<file path="config.mk">
export PLATFORM = asap7
export DESIGN_NAME = unified_mem_arbiter_flat
export DESIGN_NICKNAME = d
export VERILOG_FILES = /design/src/rtl/unified_mem_arbiter_if.sv /design/src/rtl/unified_mem_arbiter.sv /design/src/flat_wrapper.sv
export SDC_FILE = /design/constraint.sdc
export NUM_CORES = 1
export LEC_CHECK = 0
export BUFFER_PORTS_ARGS = -buffer_cell BUFx2_ASAP7_75t_R
export CORE_UTILIZATION = 40
export CORNER = BC
export DETAILED_ROUTE_END_ITERATION = 12
export PLACE_DENSITY = 0.69
export SYNTH_ARGS = -nofsm -noshare
export SYNTH_HDL_FRONTEND = slang
export SYNTH_SLANG_ARGS = --single-unit
</file>
<file path="constraint.sdc">
# times in ps, capacitances in fF
create_clock -name clk -period 205 [get_ports clk]
set_clock_uncertainty 20 [all_clocks]
set_input_delay 51.25 -clock clk [delete_from_list [all_inputs] [get_ports clk]]
set_output_delay 51.25 -clock clk [all_outputs]
set_load 2 [all_outputs]
</file>
<file path="src/rtl/unified_mem_arbiter_if.sv">
// Bus bundle between the IF/D requesters, the unified memory and the arbiter.
// Handshake: a requester raises *_req and holds it (with its addr/we/wdata) stable until
// the one-cycle *_gnt pulse; *_rvalid or *_err follows exactly one cycle after *_gnt.
interface unified_mem_arbiter_if;
  logic        if_req;
  logic [31:0] if_addr;
  logic        if_gnt;
  logic        if_rvalid;
  logic [31:0] if_rdata;
  logic        if_err;

  logic        d_req;
  logic        d_we;
  logic [31:0] d_addr;
  logic [31:0] d_wdata;
  logic        d_gnt;
  logic        d_rvalid;
  logic [31:0] d_rdata;
  logic        d_err;

  logic        mem_read;
  logic        mem_write;
  logic [31:0] mem_addr;
  logic [31:0] mem_wdata;
  logic [31:0] mem_rdata;

  modport slave (
    input  if_req, if_addr, d_req, d_we, d_addr, d_wdata, mem_rdata,
    output if_gnt, if_rvalid, if_rdata, if_err,
    output d_gnt, d_rvalid, d_rdata, d_err,
    output mem_read, mem_write, mem_addr, mem_wdata
  );

  modport master (
    output if_req, if_addr, d_req, d_we, d_addr, d_wdata, mem_rdata,
    input  if_gnt, if_rvalid, if_rdata, if_err,
    input  d_gnt, d_rvalid, d_rdata, d_err,
    input  mem_read, mem_write, mem_addr, mem_wdata
  );
endinterface

</file>
<file path="src/rtl/unified_mem_arbiter.sv">
// Shares the multicycle MIPS unified memory between instruction fetch and load/store,
// with data priority and a starvation guard that forces IF through after STARVE_LIMIT losses.
module unified_mem_arbiter #(
  parameter int MEM_WORDS    = 256,
  parameter int STARVE_LIMIT = 2
) (
  input  logic                 clk,
  input  logic                 rst_n,
  unified_mem_arbiter_if.slave bus,
  output logic                 dbg_state,
  output logic [3:0]           dbg_starve_cnt
);
  typedef enum logic {IDLE = 1'b0, ACCESS = 1'b1} state_t;
  localparam logic [3:0] LIMIT = 4'(STARVE_LIMIT);

  state_t      state_q, state_d;
  logic        pick_if, pick_d;
  logic        owner_d_q, we_q;
  logic [31:0] addr_q, wdata_q;
  logic [3:0]  starve_q;
  logic        if_rvalid_q, if_err_q, d_rvalid_q, d_err_q;
  logic [31:0] if_rdata_q, d_rdata_q;
  logic        in_access, addr_ok;

  always_ff @(posedge clk or negedge rst_n) begin
    if (!rst_n) state_q <= IDLE;
    else        state_q <= state_d;
  end

  always_comb begin
    state_d = state_q;
    pick_if = 1'b0;
    pick_d  = 1'b0;
    case (state_q)
      IDLE: begin
        if (bus.d_req && !(bus.if_req && starve_q == LIMIT)) pick_d = 1'b1;
        else if (bus.if_req)                                 pick_if = 1'b1;
        if (pick_d || pick_if) state_d = ACCESS;
      end
      ACCESS: state_d = IDLE;
    endcase
  end

  assign in_access = (state_q == ACCESS);
  assign addr_ok   = (addr_q[1:0] == 2'b00) && (addr_q[31:2] < 30'(MEM_WORDS));

  always_ff @(posedge clk or negedge rst_n) begin
    if (!rst_n) begin
      owner_d_q   <= 1'b0;
      we_q        <= 1'b0;
      addr_q      <= '0;
      wdata_q     <= '0;
      starve_q    <= '0;
      if_rvalid_q <= 1'b0;
      if_err_q    <= 1'b0;
      d_rvalid_q  <= 1'b0;
      d_err_q     <= 1'b0;
      if_rdata_q  <= '0;
      d_rdata_q   <= '0;
    end else begin
      if_rvalid_q <= 1'b0;
      if_err_q    <= 1'b0;
      d_rvalid_q  <= 1'b0;
      d_err_q     <= 1'b0;

      if (pick_d || pick_if) begin
        owner_d_q <= pick_d;
        addr_q    <= pick_d ? bus.d_addr : bus.if_addr;
        we_q      <= pick_d & bus.d_we;
        wdata_q   <= pick_d ? bus.d_wdata : 32'h0;
      end

      // Only contested D wins count against IF; uncontested D grants leave it alone.
      if (pick_if)                                            starve_q <= '0;
      else if (pick_d && bus.if_req && starve_q < LIMIT)      starve_q <= starve_q + 4'd1;

      if (in_access) begin
        if (!addr_ok) begin
          if (owner_d_q) d_err_q  <= 1'b1;
          else           if_err_q <= 1'b1;
        end else if (!we_q) begin
          if (owner_d_q) begin
            d_rvalid_q <= 1'b1;
            d_rdata_q  <= bus.mem_rdata;
          end else begin
            if_rvalid_q <= 1'b1;
            if_rdata_q  <= bus.mem_rdata;
          end
        end
      end
    end
  end

  // Strobes are decoded from registers so an async reset clears them at once.
  assign bus.if_gnt    = in_access & ~owner_d_q;
  assign bus.d_gnt     = in_access &  owner_d_q;
  assign bus.mem_read  = in_access & ~we_q & addr_ok;
  assign bus.mem_write = in_access &  we_q & addr_ok;
  assign bus.mem_addr  = addr_q;
  assign bus.mem_wdata = wdata_q;

  assign bus.if_rvalid = if_rvalid_q;
  assign bus.if_err    = if_err_q;
  assign bus.if_rdata  = if_rdata_q;
  assign bus.d_rvalid  = d_rvalid_q;
  assign bus.d_err     = d_err_q;
  assign bus.d_rdata   = d_rdata_q;

  assign dbg_state      = state_q;
  assign dbg_starve_cnt = starve_q;
endmodule

</file>
<file path="src/flat_wrapper.sv">
// flat-port wrapper written by rule: the top's interface ports become plain ports
module unified_mem_arbiter_flat 
#(
  parameter int MEM_WORDS    = 256,
  parameter int STARVE_LIMIT = 2
)
  (clk, rst_n, dbg_state, dbg_starve_cnt, bus_if_req, bus_if_addr, bus_d_req, bus_d_we, bus_d_addr, bus_d_wdata, bus_mem_rdata, bus_if_gnt, bus_if_rvalid, bus_if_rdata, bus_if_err, bus_d_gnt, bus_d_rvalid, bus_d_rdata, bus_d_err, bus_mem_read, bus_mem_write, bus_mem_addr, bus_mem_wdata);
  unified_mem_arbiter_if bus_i ();
  input  logic clk;
  input  logic rst_n;
  output logic dbg_state;
  output logic [3:0] dbg_starve_cnt;
  input wire logic [$bits(bus_i.if_req)-1:0] bus_if_req;
  input wire logic [$bits(bus_i.if_addr)-1:0] bus_if_addr;
  input wire logic [$bits(bus_i.d_req)-1:0] bus_d_req;
  input wire logic [$bits(bus_i.d_we)-1:0] bus_d_we;
  input wire logic [$bits(bus_i.d_addr)-1:0] bus_d_addr;
  input wire logic [$bits(bus_i.d_wdata)-1:0] bus_d_wdata;
  input wire logic [$bits(bus_i.mem_rdata)-1:0] bus_mem_rdata;
  output wire logic [$bits(bus_i.if_gnt)-1:0] bus_if_gnt;
  output wire logic [$bits(bus_i.if_rvalid)-1:0] bus_if_rvalid;
  output wire logic [$bits(bus_i.if_rdata)-1:0] bus_if_rdata;
  output wire logic [$bits(bus_i.if_err)-1:0] bus_if_err;
  output wire logic [$bits(bus_i.d_gnt)-1:0] bus_d_gnt;
  output wire logic [$bits(bus_i.d_rvalid)-1:0] bus_d_rvalid;
  output wire logic [$bits(bus_i.d_rdata)-1:0] bus_d_rdata;
  output wire logic [$bits(bus_i.d_err)-1:0] bus_d_err;
  output wire logic [$bits(bus_i.mem_read)-1:0] bus_mem_read;
  output wire logic [$bits(bus_i.mem_write)-1:0] bus_mem_write;
  output wire logic [$bits(bus_i.mem_addr)-1:0] bus_mem_addr;
  output wire logic [$bits(bus_i.mem_wdata)-1:0] bus_mem_wdata;
  assign bus_i.if_req = bus_if_req;
  assign bus_i.if_addr = bus_if_addr;
  assign bus_i.d_req = bus_d_req;
  assign bus_i.d_we = bus_d_we;
  assign bus_i.d_addr = bus_d_addr;
  assign bus_i.d_wdata = bus_d_wdata;
  assign bus_i.mem_rdata = bus_mem_rdata;
  assign bus_if_gnt = bus_i.if_gnt;
  assign bus_if_rvalid = bus_i.if_rvalid;
  assign bus_if_rdata = bus_i.if_rdata;
  assign bus_if_err = bus_i.if_err;
  assign bus_d_gnt = bus_i.d_gnt;
  assign bus_d_rvalid = bus_i.d_rvalid;
  assign bus_d_rdata = bus_i.d_rdata;
  assign bus_d_err = bus_i.d_err;
  assign bus_mem_read = bus_i.mem_read;
  assign bus_mem_write = bus_i.mem_write;
  assign bus_mem_addr = bus_i.mem_addr;
  assign bus_mem_wdata = bus_i.mem_wdata;
  unified_mem_arbiter #(.MEM_WORDS(MEM_WORDS), .STARVE_LIMIT(STARVE_LIMIT)) u_core (.clk(clk), .rst_n(rst_n), .bus(bus_i), .dbg_state(dbg_state), .dbg_starve_cnt(dbg_starve_cnt));
endmodule
</file>
==> summary.md, run 1 <==
| Metric | Value |
|---|---|
| Status | `finished, violations left` |
| Failing checks | `setup timing` |
| Global-route usage over all layers | `11.7%` |
| Area share of fa/ha/maj cells after synthesis | `0%` |
| Total gr overflow | `0` |
| Clk Latency, worst-skew pair | `around 65 ps` |
| Fin util | `between 60% and 70%` |
| Compound-gate portion of the synthesized area | `approximately a fifth` |
| Routed wire length | `3270 um` |
| Hold Crit Class | `primary input to flop` |
| Slew @ Worst Pin | `65.0 ps` |
| Setup slack, reg-to-reg | `-20 ps` |
| Largest family of logic cells by synthesized area | `compound AO/OA/AOI/OAI gates` |
| VDD IR max | `7570 uV` |
| FF-to-FF End | `u_core.bus.if_rdata[7]$_DFFE_PN0P_` |
| Synth unique cells | `23` |
| Die width | `between 15 and 20 um` |
| Io pins | `about 270` |
| Setup TNS | `-1527 ps` |
| Worst hold margin | `0.913 ps` |
| Avg Inst Size Synth | `around 0.14 um2` |
| Share of post-route cells with drive strength above 1 | `50.6%` |
| Final nets | `1592` |
| CTS tree | `built` |
| Critical R2R Launch | `u_core.bus.mem_addr[1]$_DFFE_PN0P_` |
| N_diodes | `0` |
| Final setup margin | `-67.3 ps` |
| Hpwl dp | `1910 um` |
| Max clock buf depth | `2` |
| Critical path capture point | `bus_mem_read` |
| R2R depth | `6` |
| Initial Util | `40.6%` |
| Clk root buf | `BUFx4` |
| Sequential element share of the synthesized area | `52.6%` |
| Pins Over Slew Limit | `0` |
| Worst EP arrival | `201 ps` |
| Final GP Congestion | `0.562` |
| Critical Path RT | `134 ps` |
| Final setup fails | `105` |
| Critical Path End Type | `output pin` |
| Fraction of registers with async set/reset | `100%` |
| Pwr Density | `approximately 19000 nW/um2` |
| Clock transition at path regs | `12 ps` |
| Synth Cell Area | `about 100 um2` |
| 1st-iter DRT viols | `roughly 280` |
| CP startpoint | `u_core.bus.mem_addr[29]$_DFFE_PN0P_` |
| Post-route ant nets | `0` |
| P_leak | `slightly above 100 nW` |
| Pre-antenna DRT Iters | `4` |
| Final hold violation count | `0` |
| Startpoint types | `flop` |
| M3 routed WL | `1630 um` |
| Remaining DRCs | `0` |
| Simple-Gate Fraction of Synth Area | `15.2%` |
| Sink Count | `139` |
| Fraction of synthesized cell area in xor and xnor cells | `0%` |
| M4 wire len | `484 um` |
| Via-to-Cell Ratio | `6.36` |
| Row count | `58` |
| Commonest non-fill, non-tap cells in the layout | `348 x BUFx2, 260 x BUFx3, 179 x INVx1, 139 x DFFASRHQNx1, 139 x TIEHIx1` |
| Crit-path max FO | `3` |
| Total CTS buffers | `17` |
| H-tree depth | `4` |
| Largest net degree at the start of global routing | `48` |
| Die height | `17.8 um` |
| Synth warn | `1` |
| Crit Path Class | `flop to output pin` |
| Drt wl/cell | `~2 um` |
| Maxcap violations | `0` |
| Number of port buffers | `273` |
| Slew margin rel. | `between 70 and 80%` |
| Via count | `10100` |
| Tmin final | `272 ps` |
| Area delta synth->final | `69.0%` |
| RSZ-0062 raised after global routing | `yes` |
| Vias in the first global route | `9306` |
| FMAX | `3.67 GHz` |
| Synth Instances | `692` |
| WL M2 | `1030 um` |
| Final Cycle Share | `133%` |
| Main synth FF type | `DFFASRHQNx1` |
| First-pass GRT wire length | `4800 um` |
| Commonest non-fill, non-tap cell in the layout | `BUFx2` |
| Yosys reg bits | `139` |
| Core area | `247 um2` |
| Full die area | `318 um2` |
==> where the power goes <==
part	internal (W)	total, W	leakage [nW]	switching (W)
sequential	0.00103	0.00110	17.0	0.0000682
clock	0.000552	0.00103	4.53	0.000479
combinational	0.000593	0.00111	82.1	0.000517
total	0.00218	0.00324	104	0.00106
==> per-stage QoR <==
step | instances | worst slack (ps) | area (um2) | total power, W
final | 1588 | -67.3 | 169 | 0.00324
after global routing | 1588 | -73.9 | 169 | 0.00332
after CTS | 1543 | -69.2 | 163 | 0.00311
after detailed placement | 1222 | -8.99 | 132 | 0.00188
after global placement | 1222 | -5.37 | 132 | 0.00188
after floorplan | 830 | -16.2 | 107 | 0.00153
==> synth_stat cells (all sizes together), types with 3 or more instances <==
| library cell | count | area, um2 |
|---|---|---|
| AOI221 | 32 | 6.53 |
| AND5 | 5 | 0.933 |
| AND2 | 7 | 0.612 |
| DFFASRHQN | 139 | 52.7 |
| AND3 | 35 | 3.06 |
| NAND3 | 3 | 0.481 |
| NOR2 | 34 | 3.03 |
| INV | 207 | 9.05 |
| AO32 | 33 | 3.85 |
| BUF | 54 | 4.27 |
| AOI21 | 64 | 7.46 |
| AND4 | 70 | 7.14 |
==> how the worst min path moves through the flow <==
stage          cells past startpoint  slack, ps                                start                                  end
6_report                           4        0.9                     bus_mem_rdata[9]    u_core.bus.d_rdata[9]$_DFFE_PN0P_
5_1_grt                            4        0.1                     bus_mem_rdata[9]   u_core.bus.if_rdata[9]$_DFFE_PN0P_
4_1_cts                            4       0.05                    bus_mem_rdata[30]  u_core.bus.if_rdata[30]$_DFFE_PN0P_
3_5_place_dp                       1         19  u_core.bus.if_rdata[26]$_DFFE_PN0P_  u_core.bus.if_rdata[26]$_DFFE_PN0P_
3_3_place_gp                       1         19  u_core.bus.if_rdata[27]$_DFFE_PN0P_  u_core.bus.if_rdata[27]$_DFFE_PN0P_
2_1_floorplan                      0         14                                rst_n           u_core.bus.d_err$_DFF_PN0_
==> routing by layer <==
metal / vias to the layer above / global-route usage [%] / share of wire [%]
M1: 3681 / - / -
M2: 5326 / 25.4 / 32
M3: 946 / 23.2 / 50
M4: 141 / 5.87 / 15
M5: 0 / 3.16 / 3.5
M6: 0 / 0 / 0
M7: - / 0 / 0
==> kinds of logic (layout without fill, tap and decap cells) <==
family	after synthesis	after routing
buf+inv	261	903
other cells	1	139
compound gates	137	137
flops	139	139
simple gates	154	154
==> critical path, stage by stage (launching register included) <==
cell and delay [ps]:
DFFASRHQNx1 43, AND4x1 26, AND5x2 27, AND5x2 31, BUFx6f 13
==> area by class of cell <==
type                    count  area [um2]
clock buffers              19        3.72
clock inverters            13        1.92
fillers                  1093        77.6
inverters                 207        9.46
multi-input cells         291        35.2
flip-flops and latches    139        52.7
well taps                 116        3.38
tie cells                 139        6.08
repair buffers            664        56.9
==> sequential cells by signal (all words and copies together) (netlist names) <==
signal	count
u_core.bus.d_rdata	32
u_core.bus.if_rdata	32
u_core.bus.mem_addr	32
u_core.bus.mem_wdata	32
u_core.dbg_starve_cnt	4
u_core.bus.d_err	1
u_core.bus.d_rvalid	1
u_core.bus.if_err	1
u_core.bus.if_rvalid	1
u_core.dbg_state	1
u_core.owner_d_q	1
u_core.we_q	1
==> repair_timing <==
item,in CTS,in global routing
endpoints found under the setup margin,157,227
endpoints found under the hold margin,141,9
gates cloned,11,6
pin swaps,34,5
hold buffers,195,7
setup buffers,92,41
gates resized for setup,112,113
Power figures use the tool's default switching activity.
==> run 2, diff against run 1 <==
Settings changed: CORE_ASPECT_RATIO set to 2, TNS_END_PERCENT set to 30.
==> run 2 against run 1 <==
  * The run still ends with setup timing unresolved
  * Total power rose by 6.6%
  * Die area increased by 1.2%
  * Cell count fell by 6.4%
  * Critical path type unchanged
  * Setup slack better by 3.7 ps
  * Largest power group is now the clock network
  * Critical path depth did not move
==> summary.md, run 2 (synthesized netlist as in run 1, its figures left out) <==
| Metric | Value |
|---|---|
| Status | `finished, violations left` |
| Failing checks | `setup timing` |
| Crit Path Class | `flop to output pin` |
| Clk Latency, worst-skew pair | `60 ps` |
| Critical Path End Type | `output pin` |
| RSZ-0062 raised after global routing | `yes` |
| Largest net degree at the start of global routing | `40` |
| Crit-path max FO | `3` |
| Row count | `82` |
| Pins Over Slew Limit | `0` |
| Initial Util | `between 40% and 50%` |
| Critical Path RT | `134 ps` |
| CP cell instances | `AND4x2 > AND2x4 > AND5x2 > BUFx6f` |
| Total gr overflow | `0` |
| Total CTS buffers | `17` |
| 1st-iter DRT viols | `156` |
| Full die area | `between 300 and 400 um2` |
| Hold Crit Class | `primary input to flop` |
| Io pins | `274` |
| Final Cycle Share | `131%` |
| Pwr Density | `between 20000 and 25000 nW/um2` |
| # fillers | `1223` |
| Final GP Congestion | `0.554` |
| CTS tree | `built` |
| Remaining DRCs | `0` |
| First-pass GRT wire length | `roughly 4600 um` |
| Multi-input gate area | `35.2 um2` |
| Slew @ Worst Pin | `68.2 ps` |
| Slowest-stage cell, CP | `DFFASRHQNx1` |
| N_diodes | `0` |
| Die width | `13.2 um` |
| VDD IR max | `13400 uV` |
| CP peak stage delay | `42 ps` |
| Fin util | `~64%` |
| Worst EP arrival | `197 ps` |
| Tmin final | `about 270 ps` |
| Core area | `roughly 250 um2` |
| Commonest non-fill, non-tap cell in the layout | `BUFx2` |
| Clk root buf | `BUFx8` |
| Startpoint types | `flop` |
| Share of post-route cells with drive strength above 1 | `45.0%` |
| Die height | `24.4 um` |
| Final nets | `between 1000 and 1500` |
| Maxcap violations | `0` |
| Commonest non-fill, non-tap cells in the layout | `349 x BUFx2, 180 x INVx1, 139 x DFFASRHQNx1, 139 x TIEHIx1, 128 x BUFx3` |
| Area delta synth->final | `57.5%` |
| Vias in the first global route | `8788` |
| Pre-antenna DRT Iters | `4` |
| Max clock buf depth | `2` |
| Post-route ant nets | `0` |
| Hpwl dp | `~2000 um` |
| Drt wl/cell | `around 2 um` |
| Sink Count | `139` |
| Slew margin rel. | `around four fifths` |
| Number of port buffers | `273` |
| FMAX | `between 3 and 4 GHz` |
| Final setup margin | `-63.6 ps` |
| H-tree depth | `4` |
| Global-route usage over all layers | `11.4%` |
| Post-Place Cells | `1279` |
| Finished Layout Cells | `1486` |
| Design Power | `0.00345 W` |
| P_leak | `between 90 and 100 nW` |
| Via-to-Cell Ratio | `6.03` |
| Register area | `52.7 um2` |
| Final hold violation count | `0` |
| Clock transition at path regs | `10 ps` |
| Via count | `8963` |
| Final setup fails | `109` |
| Routed wire length | `2960 um` |
==> run 2: routing by layer <==
metal / track usage (%) / wire length, um / part of all wire, %
M7: 0 / 0 / 0
M6: 0 / 0 / 0
M5: 4.04 / 141 / 4.8
M4: 4.83 / 332 / 11
M3: 24.6 / 1550 / 52
M2: 22.3 / 941 / 32
==> run 2: timing repair <==
item,4_1_cts,5_1_grt
setup buffers,21,3
cloned,4,1
gates resized for setup,99,49
hold buffers,149,0
hold endpoints to repair,84,0
pin swaps,0,5
endpoints found under the setup margin,100,176
==> run 2: worst paths after layout <==
kind                                                     startpoint                                   to  slack, ps  cells after the start
worst max-delay path            u_core.bus.mem_addr[12]$_DFFE_PN0P_                         bus_mem_read        -64                      4
worst min-delay path                                  bus_d_addr[7]   u_core.bus.mem_addr[7]$_DFFE_PN0P_        0.8                      4
worst max register to register           u_core.dbg_state$_DFF_PN0_   u_core.bus.d_rdata[10]$_DFFE_PN0P_        -17                      7
worst min register to register   u_core.bus.d_rdata[19]$_DFFE_PN0P_   u_core.bus.d_rdata[19]$_DFFE_PN0P_         19                      1
max in group asynchronous                                     rst_n  u_core.bus.mem_addr[20]$_DFFE_PN0P_        131                      3
min in group asynchronous                                     rst_n   u_core.bus.d_rdata[29]$_DFFE_PN0P_          4                      3
==> run 2: layout make-up <==
class / instances / share of cell area (%)
Sequential cell: 139 / 33.4
Timing Repair Buffer: 514 / 27.1
Multi-Input combinational cell: 291 / 22.3
Inverter: 207 / 5.98
Clock buffer: 23 / 3.97
Tie cell: 139 / 3.85
Tap cell: 164 / 3.03
Clock inverter: 9 / 0.462
==> run 2: power breakdown <==
part	switching [W]	internal (W)
clock network	0.000488	0.000887
registers	0.0000699	0.00104
logic	0.000480	0.000494
total	0.00104	0.00242
==> run 2: worst max-delay path: cells and delay by family (launching register included) <==
family / cells / cell delay (ps)
and+or+nand+nor: 3 / 80
buffers and inverters: 1 / 13
DFF: 1 / 42
==> run 2: through the flow <==
step / hold slack, ps / TNS (ps) / area [um2] / setup slack [ps]
after detailed placement: 19.5 / -378 / 134 / -15.7
after global routing: 0.386 / -1490 / 158 / -69.1
after CTS: 0.0428 / -1021 / 157 / -65.9
after global placement: 19.2 / -201 / 134 / -13.2
final: 0.822 / -1052 / 158 / -63.6
after floorplan: 14.3 / -32.4 / 107 / -16.2
